===== config.mk =====
export PLATFORM = ihp-sg13g2
export DESIGN_NAME = tube_host_ctrl
export DESIGN_NICKNAME = d
export VERILOG_FILES = /design/src/rtl/tube_pkg.sv /design/src/rtl/tube_ctrl_flags.sv /design/src/rtl/tube_host_ctrl.sv
export SDC_FILE = /design/constraint.sdc
export NUM_CORES = 1
export LEC_CHECK = 0
export ABC_AREA = 1
export BUFFER_PORTS_ARGS = -buffer_cell sg13g2_buf_2
export CORE_MARGIN = 35
export CORE_UTILIZATION = 35
export DETAILED_ROUTE_END_ITERATION = 16
export GPL_ROUTABILITY_DRIVEN = 0
export HOLD_SLACK_MARGIN = 0.03
export SLEW_MARGIN = 20
export SYNTH_ARGS = -nofsm -noshare
export SYNTH_HDL_FRONTEND = slang
export SYNTH_SLANG_ARGS = --single-unit

===== constraint.sdc =====
create_clock -name h_phi2 -period 1 [get_ports h_phi2]
set_input_delay 0.25 -clock h_phi2 [delete_from_list [all_inputs] [get_ports h_phi2]]
set_output_delay 0.25 -clock h_phi2 [all_outputs]
set_load 0.01 [all_outputs]

===== src/rtl/tube_pkg.sv =====
// Shared types and constants for the Tube host-side controller.
package tube_pkg;

  typedef enum logic {
    IDLE   = 1'b0,
    ACCESS = 1'b1
  } state_e;

  localparam logic [7:0]  EMPTY_READ_BYTE    = 8'hAA;
  localparam logic [7:0]  UNMAPPED_READ_BYTE = 8'hFF;
  localparam int unsigned CTRL_IRQ_EN        = 0;
  localparam int unsigned CTRL_W             = 6;

endpackage


===== src/rtl/tube_ctrl_flags.sv =====
// Host control flag register (bitwise set/clear on write) and the registered host interrupt.
module tube_ctrl_flags
  import tube_pkg::*;
(
  input  logic              clk_i,
  input  logic              rst_i,
  input  logic              wr_en_i,
  input  logic              set_i,
  input  logic [CTRL_W-1:0] mask_i,
  input  logic              irq_src_i,
  output logic [CTRL_W-1:0] ctrl_o,
  output logic              irq_o
);

  logic [CTRL_W-1:0] ctrl_q, ctrl_d;
  logic              irq_q, irq_d;

  // set_i selects between OR-ing in and clearing the masked bits
  always_comb begin
    ctrl_d = ctrl_q;
    if (wr_en_i) begin
      ctrl_d = set_i ? (ctrl_q | mask_i) : (ctrl_q & ~mask_i);
    end
    irq_d = ctrl_q[CTRL_IRQ_EN] & irq_src_i;
  end

  always_ff @(posedge clk_i) begin
    if (rst_i) begin
      ctrl_q <= '0;
      irq_q  <= 1'b0;
    end else begin
      ctrl_q <= ctrl_d;
      irq_q  <= irq_d;
    end
  end

  assign ctrl_o = ctrl_q;
  assign irq_o  = irq_q;

endmodule


===== src/rtl/tube_host_ctrl.sv =====
// Tube host-side register controller: decodes host accesses into per-channel FIFO pops/pushes.
// Define OVR_DEBUG_EN to build the sticky overrun register and its status/readback visibility.
module tube_host_ctrl
  import tube_pkg::*;
#(
  parameter int unsigned NCH = 4,
  parameter int unsigned AW  = 3
) (
  input  logic             h_phi2,
  input  logic             h_rst,
  input  logic             h_cs,
  input  logic [AW-1:0]    h_addr,
  input  logic             h_rdnw,
  input  logic [7:0]       h_din,
  output logic [7:0]       h_dout,
  output logic             h_irq,
  input  logic [NCH-1:0]   ch_avail,
  input  logic [NCH*8-1:0] ch_rdata,
  output logic [NCH-1:0]   ch_rd,
  input  logic [NCH-1:0]   ch_full,
  output logic [NCH-1:0]   ch_wr,
  output logic [7:0]       ch_wdata
);

  localparam int unsigned NW = (AW > 1) ? AW - 1 : 1;
`ifdef OVR_DEBUG_EN
  localparam bit DBG_EN = 1'b1;
`else
  localparam bit DBG_EN = 1'b0;
`endif

  state_e            state_q, state_d;
  logic [7:0]        dout_q, dout_d, wdata_q, wdata_d;
  logic [NCH-1:0]    rd_q, rd_d, wr_q, wr_d;
  logic [NCH-1:0]    ovr_set_c, ovr_vis_c, onehot_c;
  logic [CTRL_W-1:0] ctrl;
  logic [NW-1:0]     ch_idx_c;
  logic [7:0]        sel_rdata_c;
  logic              sel_avail_c, sel_full_c, sel_ovr_c;
  logic              start_c, in_range_c, dbg_addr_c, ctrl_we_c;

  assign ch_idx_c   = NW'(h_addr >> 1);
  assign in_range_c = 32'(ch_idx_c) < NCH;
  assign dbg_addr_c = 32'(h_addr) == 2 * NCH;
  assign start_c    = (state_q == IDLE) && h_cs;

  // Per-channel view of the addressed channel
  always_comb begin
    sel_avail_c = 1'b0;
    sel_full_c  = 1'b0;
    sel_ovr_c   = 1'b0;
    sel_rdata_c = '0;
    onehot_c    = '0;
    for (int unsigned i = 0; i < NCH; i++) begin
      if (32'(ch_idx_c) == i) begin
        sel_avail_c = ch_avail[i];
        sel_full_c  = ch_full[i];
        sel_ovr_c   = ovr_vis_c[i];
        sel_rdata_c = ch_rdata[8*i +: 8];
        onehot_c[i] = 1'b1;
      end
    end
  end

  // All access decisions are taken in the start cycle only
  always_comb begin
    state_d   = state_q;
    dout_d    = dout_q;
    wdata_d   = wdata_q;
    rd_d      = '0;
    wr_d      = '0;
    ovr_set_c = '0;
    ctrl_we_c = 1'b0;
    if (state_q == ACCESS && !h_cs) begin
      state_d = IDLE;
    end
    if (start_c) begin
      state_d = ACCESS;
      if (h_rdnw) begin
        if (!in_range_c) begin
          dout_d = (DBG_EN && dbg_addr_c) ? 8'(ovr_vis_c) : UNMAPPED_READ_BYTE;
        end else if (!h_addr[0]) begin
          dout_d = {sel_avail_c, ~sel_full_c & ~sel_ovr_c, ctrl};
        end else if (sel_avail_c) begin
          dout_d = sel_rdata_c;
          rd_d   = onehot_c;
        end else begin
          dout_d    = EMPTY_READ_BYTE;
          ovr_set_c = onehot_c;
        end
      end else if (in_range_c) begin
        if (h_addr[0]) begin
          if (!sel_full_c) begin
            wdata_d = h_din;
            wr_d    = onehot_c;
          end else begin
            ovr_set_c = onehot_c;
          end
        end else if (h_addr == '0) begin
          ctrl_we_c = 1'b1;
        end
      end
    end
  end

  always_ff @(posedge h_phi2) begin
    if (h_rst) begin
      state_q <= IDLE;
      dout_q  <= '0;
      wdata_q <= '0;
      rd_q    <= '0;
      wr_q    <= '0;
    end else begin
      state_q <= state_d;
      dout_q  <= dout_d;
      wdata_q <= wdata_d;
      rd_q    <= rd_d;
      wr_q    <= wr_d;
    end
  end

`ifdef OVR_DEBUG_EN
  logic [NCH-1:0] ovr_q;

  // Sticky overrun flags, cleared only by reset
  always_ff @(posedge h_phi2) begin
    if (h_rst) begin
      ovr_q <= '0;
    end else begin
      ovr_q <= ovr_q | ovr_set_c;
    end
  end

  assign ovr_vis_c = ovr_q;
`else
  logic unused_ovr_set;

  assign unused_ovr_set = ^ovr_set_c;
  assign ovr_vis_c      = '0;
`endif

  tube_ctrl_flags u_flags (
    .clk_i     (h_phi2),
    .rst_i     (h_rst),
    .wr_en_i   (ctrl_we_c),
    .set_i     (h_din[7]),
    .mask_i    (h_din[5:0]),
    .irq_src_i (ch_avail[NCH-1]),
    .ctrl_o    (ctrl),
    .irq_o     (h_irq)
  );

  assign h_dout   = dout_q;
  assign ch_wdata = wdata_q;
  assign ch_rd    = rd_q;
  assign ch_wr    = wr_q;

endmodule


==> impl_metrics.py, run 1 <==
metrics = {
    "status": {
        "status": "complete, no violations",
    },
    "power": {
        "p_sw_share_pct": 16.9,
        "powerDensity_mw_per_mm2": 613,
        "vdd_drop_max_v": 0.00759,
        "power_frac_comb_pct": 11.6,
        "intPower_w": 0.00225,
        "p_leak_nw": 277,
        "clkPwrFrac_pct": 22.6,
        "p_switching_w": 0.000459,
        "seq_power_share_pct": 65.8,
    },
    "synth": {
        "synth_cell_types": 23,
        "syn_inst": 218,
        "yosys_warnings": 1,
        "syn_avg_cell_area_um2": 14.4,
        "syn_area_mm2": 0.00315,
        "synth-seq-cells": 32,
        "seq_area_frac_synth_pct": 49.8,
    },
    "timing": {
        "period_needed_ns": 0.929,
        "finalCritPeriodShare_pct": 92.9,
        "tightestPinTransition_ns": 0.154,
        "hold_violations": 0,
        "maxSlewViolCount": 0,
        "relSlewSlack_pct": 93.8,
        "rsz0062_at_grt": "no",
        "setup_ws_ns": 0.0713,
        "holdWs_ns": 0.194,
        "fmax_ghz": 1.08,
        "fin_skew_ns": 0.00384,
        "drv_fanout": 0,
        "setup_viol": 0,
    },
    "routing": {
        "wl_mm": 9.01,
        "wl_metal3_mm": 3.64,
        "drt-vias-per-instance": 4.82,
        "drtIter0Drc": 70,
        "postRouteAntennaNets": 0,
        "dr.max_layer_used": "Metal4",
        "wl_per_cell_um": 24.9,
        "metal4_length_um": 47,
        "first_pass_iters": 4,
        "wl_metal2_mm": 5.32,
        "drc_errors": 0,
        "via_count": 1744,
    },
    "cts": {
        "clk_pin_slew_ns": 0.04,
        "hold_buffers": 0,
        "clockBufferDepth": 2,
        "cts_resized": 0,
        "post-cts-setup-buffer-count": 0,
        "clk_root_buffer_cell": "buf_4",
        "cts_tree": "built",
        "clock_sinks": 32,
        "htree_levels": 3,
        "cts_inserted_buffers": 9,
        "clock_latency_ns": 0.22,
    },
    "cells_and_area": {
        "final_cells": 362,
        "areaGrowthSynthToFinish_pct": 40.7,
        "layout-drive-gt1-share_pct": 31.2,
        "n_antenna_cell": 0,
        "num-nets-final": 419,
    },
    "critical_path": {
        "rr_endpoint": "u_flags.ctrl_o[4]$_SDFFE_PP0P_",
        "crit_path_end_kind": "register",
        "reg2reg_slack_ns": 0.09,
        "crit_end": "u_flags.ctrl_o[4]$_SDFFE_PP0P_",
        "critPathRequiredTime_ns": 1.10,
        "r2r_cells": 7,
        "cp.depth": 8,
        "crit_fanout": 7,
        "start_kind": "primary input",
        "critPathTopFamily": "buffers and inverters",
        "crit_buf_inv": 3,
        "critical_path_class": "primary input to register",
        "crit_arrival_ns": 1.03,
        "r2r_start": "state_q$_SDFFE_PP0P_",
        "critPathMaxStageDelay_ns": 0.14,
        "slowest_stage": "buf_1",
        "startpoint": "h_addr[1]",
        "cp_cell_sequence": "buf_2 > nor2_2 > buf_1 > nand3_1 > buf_4 > nor2b_1 > o21ai_1 > a21oi_1",
    },
    "placement": {
        "place_hpwl_mm": 7.83,
        "dp_slack_ns": -0.160,
        "port_buffers": 79,
        "placed_cells": 353,
    },
    "floorplan": {
        "taps": 0,
        "dieArea_mm2": 0.0272,
        "start_util_pct": 36.7,
        "die_x_um": 165,
        "core_area_mm2": 0.00858,
        "dieHeight_um": 165,
        "num_rows": 24,
        "ios": 80,
    },
    "global_route": {
        "grt_max_degree": 9,
        "grt_pass1_vias": 1790,
        "grt_usage_pct": 4.50,
        "grt_pass1_wl_mm": 12.8,
        "antenna_found_initial": 0,
        "globalRouteOverflowTotal": 0,
    },
    "hold_path": {
        "min_path_type": "primary input to register",
    },
    "flow_run": {
        "cap_viol_max_count": 0,
    },
}
## state kept, by name, indices dropped and copies added (netlist names)
name	cells
ch_rd	4
ch_wdata	8
ch_wr	4
h_dout	8
state_q	1
u_flags.ctrl_o	6
u_flags.irq_o	1
## metrics by stage
step / util, % / total power, W / TNS (ns) / cell area (um^2)
global route: 51.6 / 0.00281 / 0 / 4430
detailed placement: 50.0 / 0.00212 / -3.17 / 4290
global placement: 50.0 / 0.00211 / -2.59 / 4290
finish: 51.6 / 0.00271 / 0 / 4430
CTS: 51.5 / 0.00273 / 0 / 4420
floorplan: - / 0.00197 / -0.248 / 3420
## power groups by stage
stage | Clock, W | Combinational (W) | Sequential (W)
6_report | 0.000614 | 0.000314 | 0.00178
5_1_grt | 0.000679 | 0.000352 | 0.00178
4_1_cts | 0.000634 | 0.000318 | 0.00178
3_5_place_dp | 0 | 0.000316 | 0.00180
3_3_place_gp | 0 | 0.000313 | 0.00180
2_1_floorplan | 0 | 0.000159 | 0.00181
## Yosys cell counts (all sizes together)
cell	count	area (um^2)
nand2	40	305
nor2	36	272
dfrbpq	32	1570
inv	23	140
a21oi	22	200
o21ai	18	163
nor2b	10	98.0
nor3	10	90.7
a22oi	8	86.8
nand3	8	72.6
buf	7	109
and3	1	12.7
nand2b	1	9.07
nand3b	1	12.7
tiehi	1	7.26
## worst reg2reg max path, delay by kind of cell, from the launching register on
kind | cells | stage delay [ns]
AO/OA/AOI/OAI | 2 | 0.14
buffers and inverters | 1 | 0.11
flip-flops | 1 | 0.17
AND/OR/NAND/NOR | 4 | 0.37
## worst min path at each step
stage                     slack [ns]  cells past startpoint                      startpoint                       end
final                           0.19                      2                           h_rst  ch_wdata[1]$_SDFFE_PP0P_
after global routing            0.17                      2                           h_rst  ch_wdata[1]$_SDFFE_PP0P_
after CTS                       0.19                      2                            h_cs      state_q$_SDFFE_PP0P_
after detailed placement        0.29                      2          h_dout[7]$_SDFFE_PP0P_    h_dout[7]$_SDFFE_PP0P_
after global placement          0.29                      2        ch_wdata[3]$_SDFFE_PP0P_  ch_wdata[3]$_SDFFE_PP0P_
after floorplan                 0.28                      1  u_flags.ctrl_o[0]$_SDFFE_PP0P_  u_flags.irq_o$_SDFF_PP0_
## cells in the final DEF (no fill, tap or decap)
cell / instances
nor2_2: 4
and3_1: 1
a22oi_1: 8
dfrbpq_1: 32
inv_8: 1
nor2b_1: 7
nand2b_1: 1
nand2_2: 4
nor2b_2: 3
buf_1: 20
nand3_1: 8
tiehi: 32
nor2_1: 32
inv_4: 1
buf_2: 85
o21ai_1: 18
nand3b_1: 1
nand2_1: 36
inv_1: 21
buf_8: 2
a21oi_1: 22
nor3_1: 10
buf_4: 13
## final cells by class
cell class | count | area (um^2)
fillers | 531 | 4150
inverters | 23 | 143
tie cells | 32 | 232
flip-flops and latches | 32 | 1570
clock buffers | 9 | 131
multi-input cells | 155 | 1330
repair buffers | 111 | 1020
## layer usage
layer,vias to the layer above,global-route usage [%]
Metal1,996,-
Metal2,732,12.1
Metal3,16,6.54
Metal4,0,0
Metal5,-,0
## cells by family (layout without fill, tap and decap cells)
kind of cell    after synthesis  count (layout)  synth area share [%]
buf+inv                      30             143                  7.90
other cells                   1              32                 0.231
compound gates               48              48                  14.3
flops                        32              32                  49.8
simple gates                107             107                  27.7
Note: power is estimated with default switching activity, not from simulation.
==> inputs of run 2 (changes only) <==
BUFFER_PORTS_ARGS = unset   (was -buffer_cell sg13g2_buf_2)
DONT_BUFFER_PORTS = 1   (was unset)
==> run 2 against run 1 <==
Net effect:
- fmax up 2.6%
- sequential cell count unchanged
- die area unchanged
- combinational power down 42%
- via count shrank 14%
- global-route usage down 0.14 points
- worst setup slack gained 0.024 ns
- critical endpoint is now ch_wdata[1]$_SDFFE_PP0P_
- wire length is 5.1% lower
- core utilization fell by 9.9 points
- sequential power about the same
- clock skew grew 0.0039 ns
- clock power up 2%
==> impl_metrics.py, run 2 (same netlist as run 1, synthesis figures left out) <==
metrics = {
    "floorplan": {
        "ios": 80,
        "die_x_um": 165,
        "dieHeight_um": 165,
        "start_util_pct": 36.7,
        "dieArea_mm2": 0.0272,
        "num_rows": 24,
        "core_area_mm2": 0.00858,
        "taps": 0,
    },
    "cts": {
        "htree_levels": 3,
        "clk_pin_slew_ns": 0.04,
        "hold_buffers": 0,
        "clk_root_buffer_cell": "buf_4",
        "cts_tree": "built",
        "cts_inserted_buffers": 9,
        "clockBufferDepth": 2,
        "clock_sinks": 32,
        "clock_latency_ns": 0.22,
    },
    "global_route": {
        "grt_pass1_wl_mm": 12.1,
        "globalRouteOverflowTotal": 0,
        "grt_usage_pct": 4.36,
        "antenna_found_initial": 0,
        "grt_pass1_vias": 1468,
        "grt_max_degree": 16,
    },
    "placement": {
        "place_hpwl_mm": 7.24,
        "placed_cells": 258,
        "port_buffers": 0,
    },
    "cells_and_area": {
        "fin_util_pct": 41.6,
        "layout_common_cells": "nand2_1 (36), nor2_1 (32), dfrbpq_1 (32), tiehi (32), a21oi_1 (22)",
        "areaGrowthSynthToFinish_pct": 13.6,
        "n_antenna_cell": 0,
        "num-nets-final": 324,
        "final_cells": 267,
        "mostFrequentLayoutCell": "nand2_1",
        "layout-drive-gt1-share_pct": 11.6,
    },
    "timing": {
        "tightestPinTransition_ns": 0.175,
        "setup_viol": 0,
        "drv_fanout": 0,
        "finalCritPeriodShare_pct": 90.5,
        "tns_ns": 0,
        "relSlewSlack_pct": 93.0,
        "holdWs_ns": 0.0747,
        "fin_skew_ns": 0.00771,
        "rsz0062_at_grt": "no",
        "maxSlewViolCount": 0,
        "period_needed_ns": 0.905,
        "hold_violations": 0,
        "fmax_ghz": 1.10,
    },
    "hold_path": {
        "worstHoldStart": "h_rst",
        "hold_depth": 1,
        "min_path_type": "primary input to register",
    },
    "routing": {
        "wl_mm": 8.55,
        "wl_per_cell_um": 32.0,
        "via_count": 1506,
        "postRouteAntennaNets": 0,
        "drc_errors": 0,
        "drtIter0Drc": 58,
        "first_pass_iters": 4,
        "drt-vias-per-instance": 5.64,
    },
    "critical_path": {
        "critPathRequiredTime_ns": 1.08,
        "crit_path_end_kind": "register",
        "r2r_cells": 7,
        "crit_fanout": 8,
        "crit_arrival_ns": 0.99,
        "critical_path_class": "register to register",
        "start_kind": "register",
        "r2r_start": "state_q$_SDFFE_PP0P_",
        "startpoint": "state_q$_SDFFE_PP0P_",
    },
    "flow_run": {
        "cap_viol_max_count": 0,
    },
    "power": {
        "vdd_drop_max_v": 0.00597,
        "powerDensity_mw_per_mm2": 729,
        "p_leak_nw": 321,
    },
    "status": {
        "status": "complete, no violations",
    },
}
run 2: changes by cell type in the layout (fill, tap and decap cells not counted):
| cell | delta |
|---|---|
| buf_1 | -13 |
| nor2b_1 | +1 |
| nand2b_1 | -1 |
| nor2b_2 | -1 |
| buf_2 | -79 |
| nand2b_2 | +1 |
| buf_4 | -3 |
run 2: power by group:
part / switching, W / internal [W]
sequential: 0.0000221 / 0.00177
combinational: 0.000112 / 0.0000701
clock: 0.000300 / 0.000328
run 2: final timing paths:
path	to	slack (ns)
worst max-delay path	ch_wdata[1]$_SDFFE_PP0P_	0.09
worst min-delay path	h_dout[3]$_SDFFE_PP0P_	0.07
worst max register to register	ch_wdata[1]$_SDFFE_PP0P_	0.09
worst min register to register	u_flags.irq_o$_SDFF_PP0_	0.33
run 2: critical path, stage by stage (launching register included):
cell and delay [ns]:
dfrbpq_1 0.17, nand2b_2 0.11, nor3_1 0.13, nand2_2 0.12, inv_4 0.04, buf_8 0.08
nor2_1 0.03, nor3_1 0.08
run 2: metrics by stage:
step / cell area, um^2 / total power, W / setup slack [ns]
6_report: 3570 / 0.00260 / 0.0948
5_1_grt: 3570 / 0.00272 / 0.00792
3_3_place_gp: 3440 / 0.00199 / 0.00450
3_5_place_dp: 3440 / 0.00200 / -0.0166
4_1_cts: 3570 / 0.00264 / 0.0646
2_1_floorplan: 3420 / 0.00197 / -0.0344
run 2: what timing repair did:
action                                  in CTS  in global routing
endpoints found under the hold margin        0                  0
endpoints found under the setup margin       0                  4
gates resized for setup                      0                  1
setup buffers                                0                  0
run 2: metal layers:
metal | global-route usage, % | vias to the layer above | wire length [um] | share of wire (%)
Metal4 | 0 | 0 | 62 | 0.73
Metal1 | - | 805 | - | -
Metal5 | 0 | - | 0 | 0
Metal2 | 11.9 | 677 | 5020 | 59
Metal3 | 6.21 | 24 | 3470 | 41
run 2: final cells by class:
class,count,area [um^2]
fill,552,5010
sequential,32,1570
multi-input combinational,155,1330
tie,32,232
timing repair buffer,16,167
inverter,23,143
clock buffer,9,131
==> inputs of run 3 (changes only) <==
CELL_PAD_IN_SITES_DETAIL_PLACEMENT = 2   (was unset)
CELL_PAD_IN_SITES_GLOBAL_PLACEMENT = 2   (was unset)
CORE_UTILIZATION = 33   (was 35)
PLACE_DENSITY_LB_ADDON = 0.1   (was unset)
SKIP_CTS_REPAIR_TIMING = 1   (was unset)
==> run 3 against run 2 <==
Net effect:
- wire length grew 11%
- via count grew 0.66%
- design area grew 3.1%
- fmax shrank 3.2%
- die area grew 3.5%
- non-clock buffer count grew 8
- clock-buffer cell count is the same
- final cell count grew 3.0%
- core utilization shrank 1.6 points
- highest routed layer unchanged
- largest power group unchanged
- hold slack gained 0.0049 ns
- sequential share of layout area shrank 1.3 points
- critical path depth is the same
==> impl_metrics.py, run 3 (same netlist as run 1, synthesis figures left out) <==
metrics = {
    "cells_and_area": {
        "fin_area_mm2": 0.00368,
        "layout_common_cells": "nand2_1 (36), dfrbpq_1 (32), tiehi (32)",
        "areaGrowthSynthToFinish_pct": 17.1,
        "n_antenna_cell": 0,
        "layout-drive-gt1-share_pct": 14.2,
        "num-nets-final": 332,
        "mostFrequentLayoutCell": "nand2_1",
    },
    "cts": {
        "cts_tree": "built",
        "clock_sinks": 32,
        "clock_latency_ns": 0.22,
        "clk_root_buffer_cell": "buf_4",
        "clk_pin_slew_ns": 0.04,
        "htree_levels": 3,
        "clockBufferDepth": 2,
        "cts_inserted_buffers": 9,
    },
    "critical_path": {
        "start_kind": "register",
        "cp_cell_sequence": "nand2b_2 > nor3_2 > nand2_2 > inv_4 > buf_8 > nor2_1 > nor3_1",
        "crit_buf_inv": 2,
        "critPathRequiredTime_ns": 1.09,
        "crit_arrival_ns": 1.02,
        "critical_path_class": "register to register",
        "crit_fanout": 5,
        "slowest_stage": "dfrbpq_1",
        "critPathMaxStageDelay_ns": 0.18,
        "critPathTopFamily": "simple AND/OR/NAND/NOR gates",
        "crit_path_end_kind": "register",
    },
    "placement": {
        "postPlaceCellArea_mm2": 0.00353,
        "place_hpwl_mm": 8.03,
        "port_buffers": 0,
    },
    "global_route": {
        "globalRouteOverflowTotal": 0,
        "grt_usage_pct": 4.51,
        "grt_pass1_wl_mm": 13.4,
        "antenna_found_initial": 0,
        "grt_max_degree": 16,
        "grt_pass1_vias": 1695,
    },
    "timing": {
        "tightestPinTransition_ns": 0.199,
        "hold_violations": 0,
        "maxSlewViolCount": 0,
        "finalCritPeriodShare_pct": 93.5,
        "period_needed_ns": 0.935,
        "relSlewSlack_pct": 92.1,
        "fin_skew_ns": 0.00365,
        "drv_fanout": 0,
        "fmax_ghz": 1.07,
        "setup_viol": 0,
    },
    "power": {
        "p_total_w": 0.00262,
        "p_leak_nw": 350,
        "powerDensity_mw_per_mm2": 711,
        "vdd_drop_max_v": 0.00516,
    },
    "routing": {
        "wl_per_cell_um": 34.4,
        "postRouteAntennaNets": 0,
        "drtIter0Drc": 68,
        "via_count": 1516,
        "drc_errors": 0,
        "first_pass_iters": 4,
        "drt-vias-per-instance": 5.51,
        "wl_mm": 9.45,
    },
    "floorplan": {
        "ios": 80,
        "num_rows": 25,
        "dieHeight_um": 168,
        "taps": 0,
        "start_util_pct": 34.2,
        "core_area_mm2": 0.00921,
        "die_x_um": 168,
        "dieArea_mm2": 0.0281,
    },
    "status": {
        "status": "complete, no violations",
    },
    "flow_run": {
        "cap_viol_max_count": 0,
    },
    "hold_path": {
        "min_path_type": "primary input to register",
    },
}
==> run 3: metal layers <==
| layer | GRT usage (%) | up-vias | wire (um) |
|---|---|---|---|
| Metal5 | 0 | - | 0 |
| Metal4 | 0 | 0 | 42 |
| Metal3 | 6.73 | 6 | 3990 |
| Metal2 | 11.8 | 691 | 5410 |
| Metal1 | - | 819 | - |
==> run 3: worst paths after layout <==
| check | from | to | slack, ns | cells after the start |
|---|---|---|---|---|
| worst max register to register | state_q$_SDFFE_PP0P_ | ch_wdata[5]$_SDFFE_PP0P_ | 0.07 | 7 |
| worst min-delay path | h_rst | u_flags.ctrl_o[0]$_SDFFE_PP0P_ | 0.08 | 1 |
| worst max-delay path | state_q$_SDFFE_PP0P_ | ch_wdata[5]$_SDFFE_PP0P_ | 0.07 | 7 |
| worst min register to register | u_flags.ctrl_o[2]$_SDFFE_PP0P_ | u_flags.ctrl_o[2]$_SDFFE_PP0P_ | 0.33 | 2 |
==> run 3: through the flow <==
stage	hold slack [ns]	cells	utilization [%]	worst slack [ns]	TNS [ns]
after global routing	0.0700	275	40.0	-0.0198	-0.0988
after floorplan	0.277	249	-	-0.0344	-0.248
after detailed placement	0.316	266	38.3	-0.0798	-1.09
final	0.0796	275	40.0	0.0651	0
after global placement	0.317	266	38.3	-0.0761	-0.828
after CTS	0.0825	275	39.7	0.0346	0
==> run 3: final cells by class <==
| cell class | count | area [um^2] |
|---|---|---|
| clock buffers | 9 | 131 |
| fillers | 648 | 5520 |
| inverters | 23 | 143 |
| multi-input cells | 155 | 1350 |
| flip-flops and latches | 32 | 1570 |
| tie cells | 32 | 232 |
| repair buffers | 24 | 256 |
==> run 3: report_power, final <==
group	switching (W)	internal, W	total (W)
clock	0.000291	0.000328	0.000620
combinational	0.000121	0.0000835	0.000205
sequential	0.0000230	0.00177	0.00180
total	0.000435	0.00218	0.00262
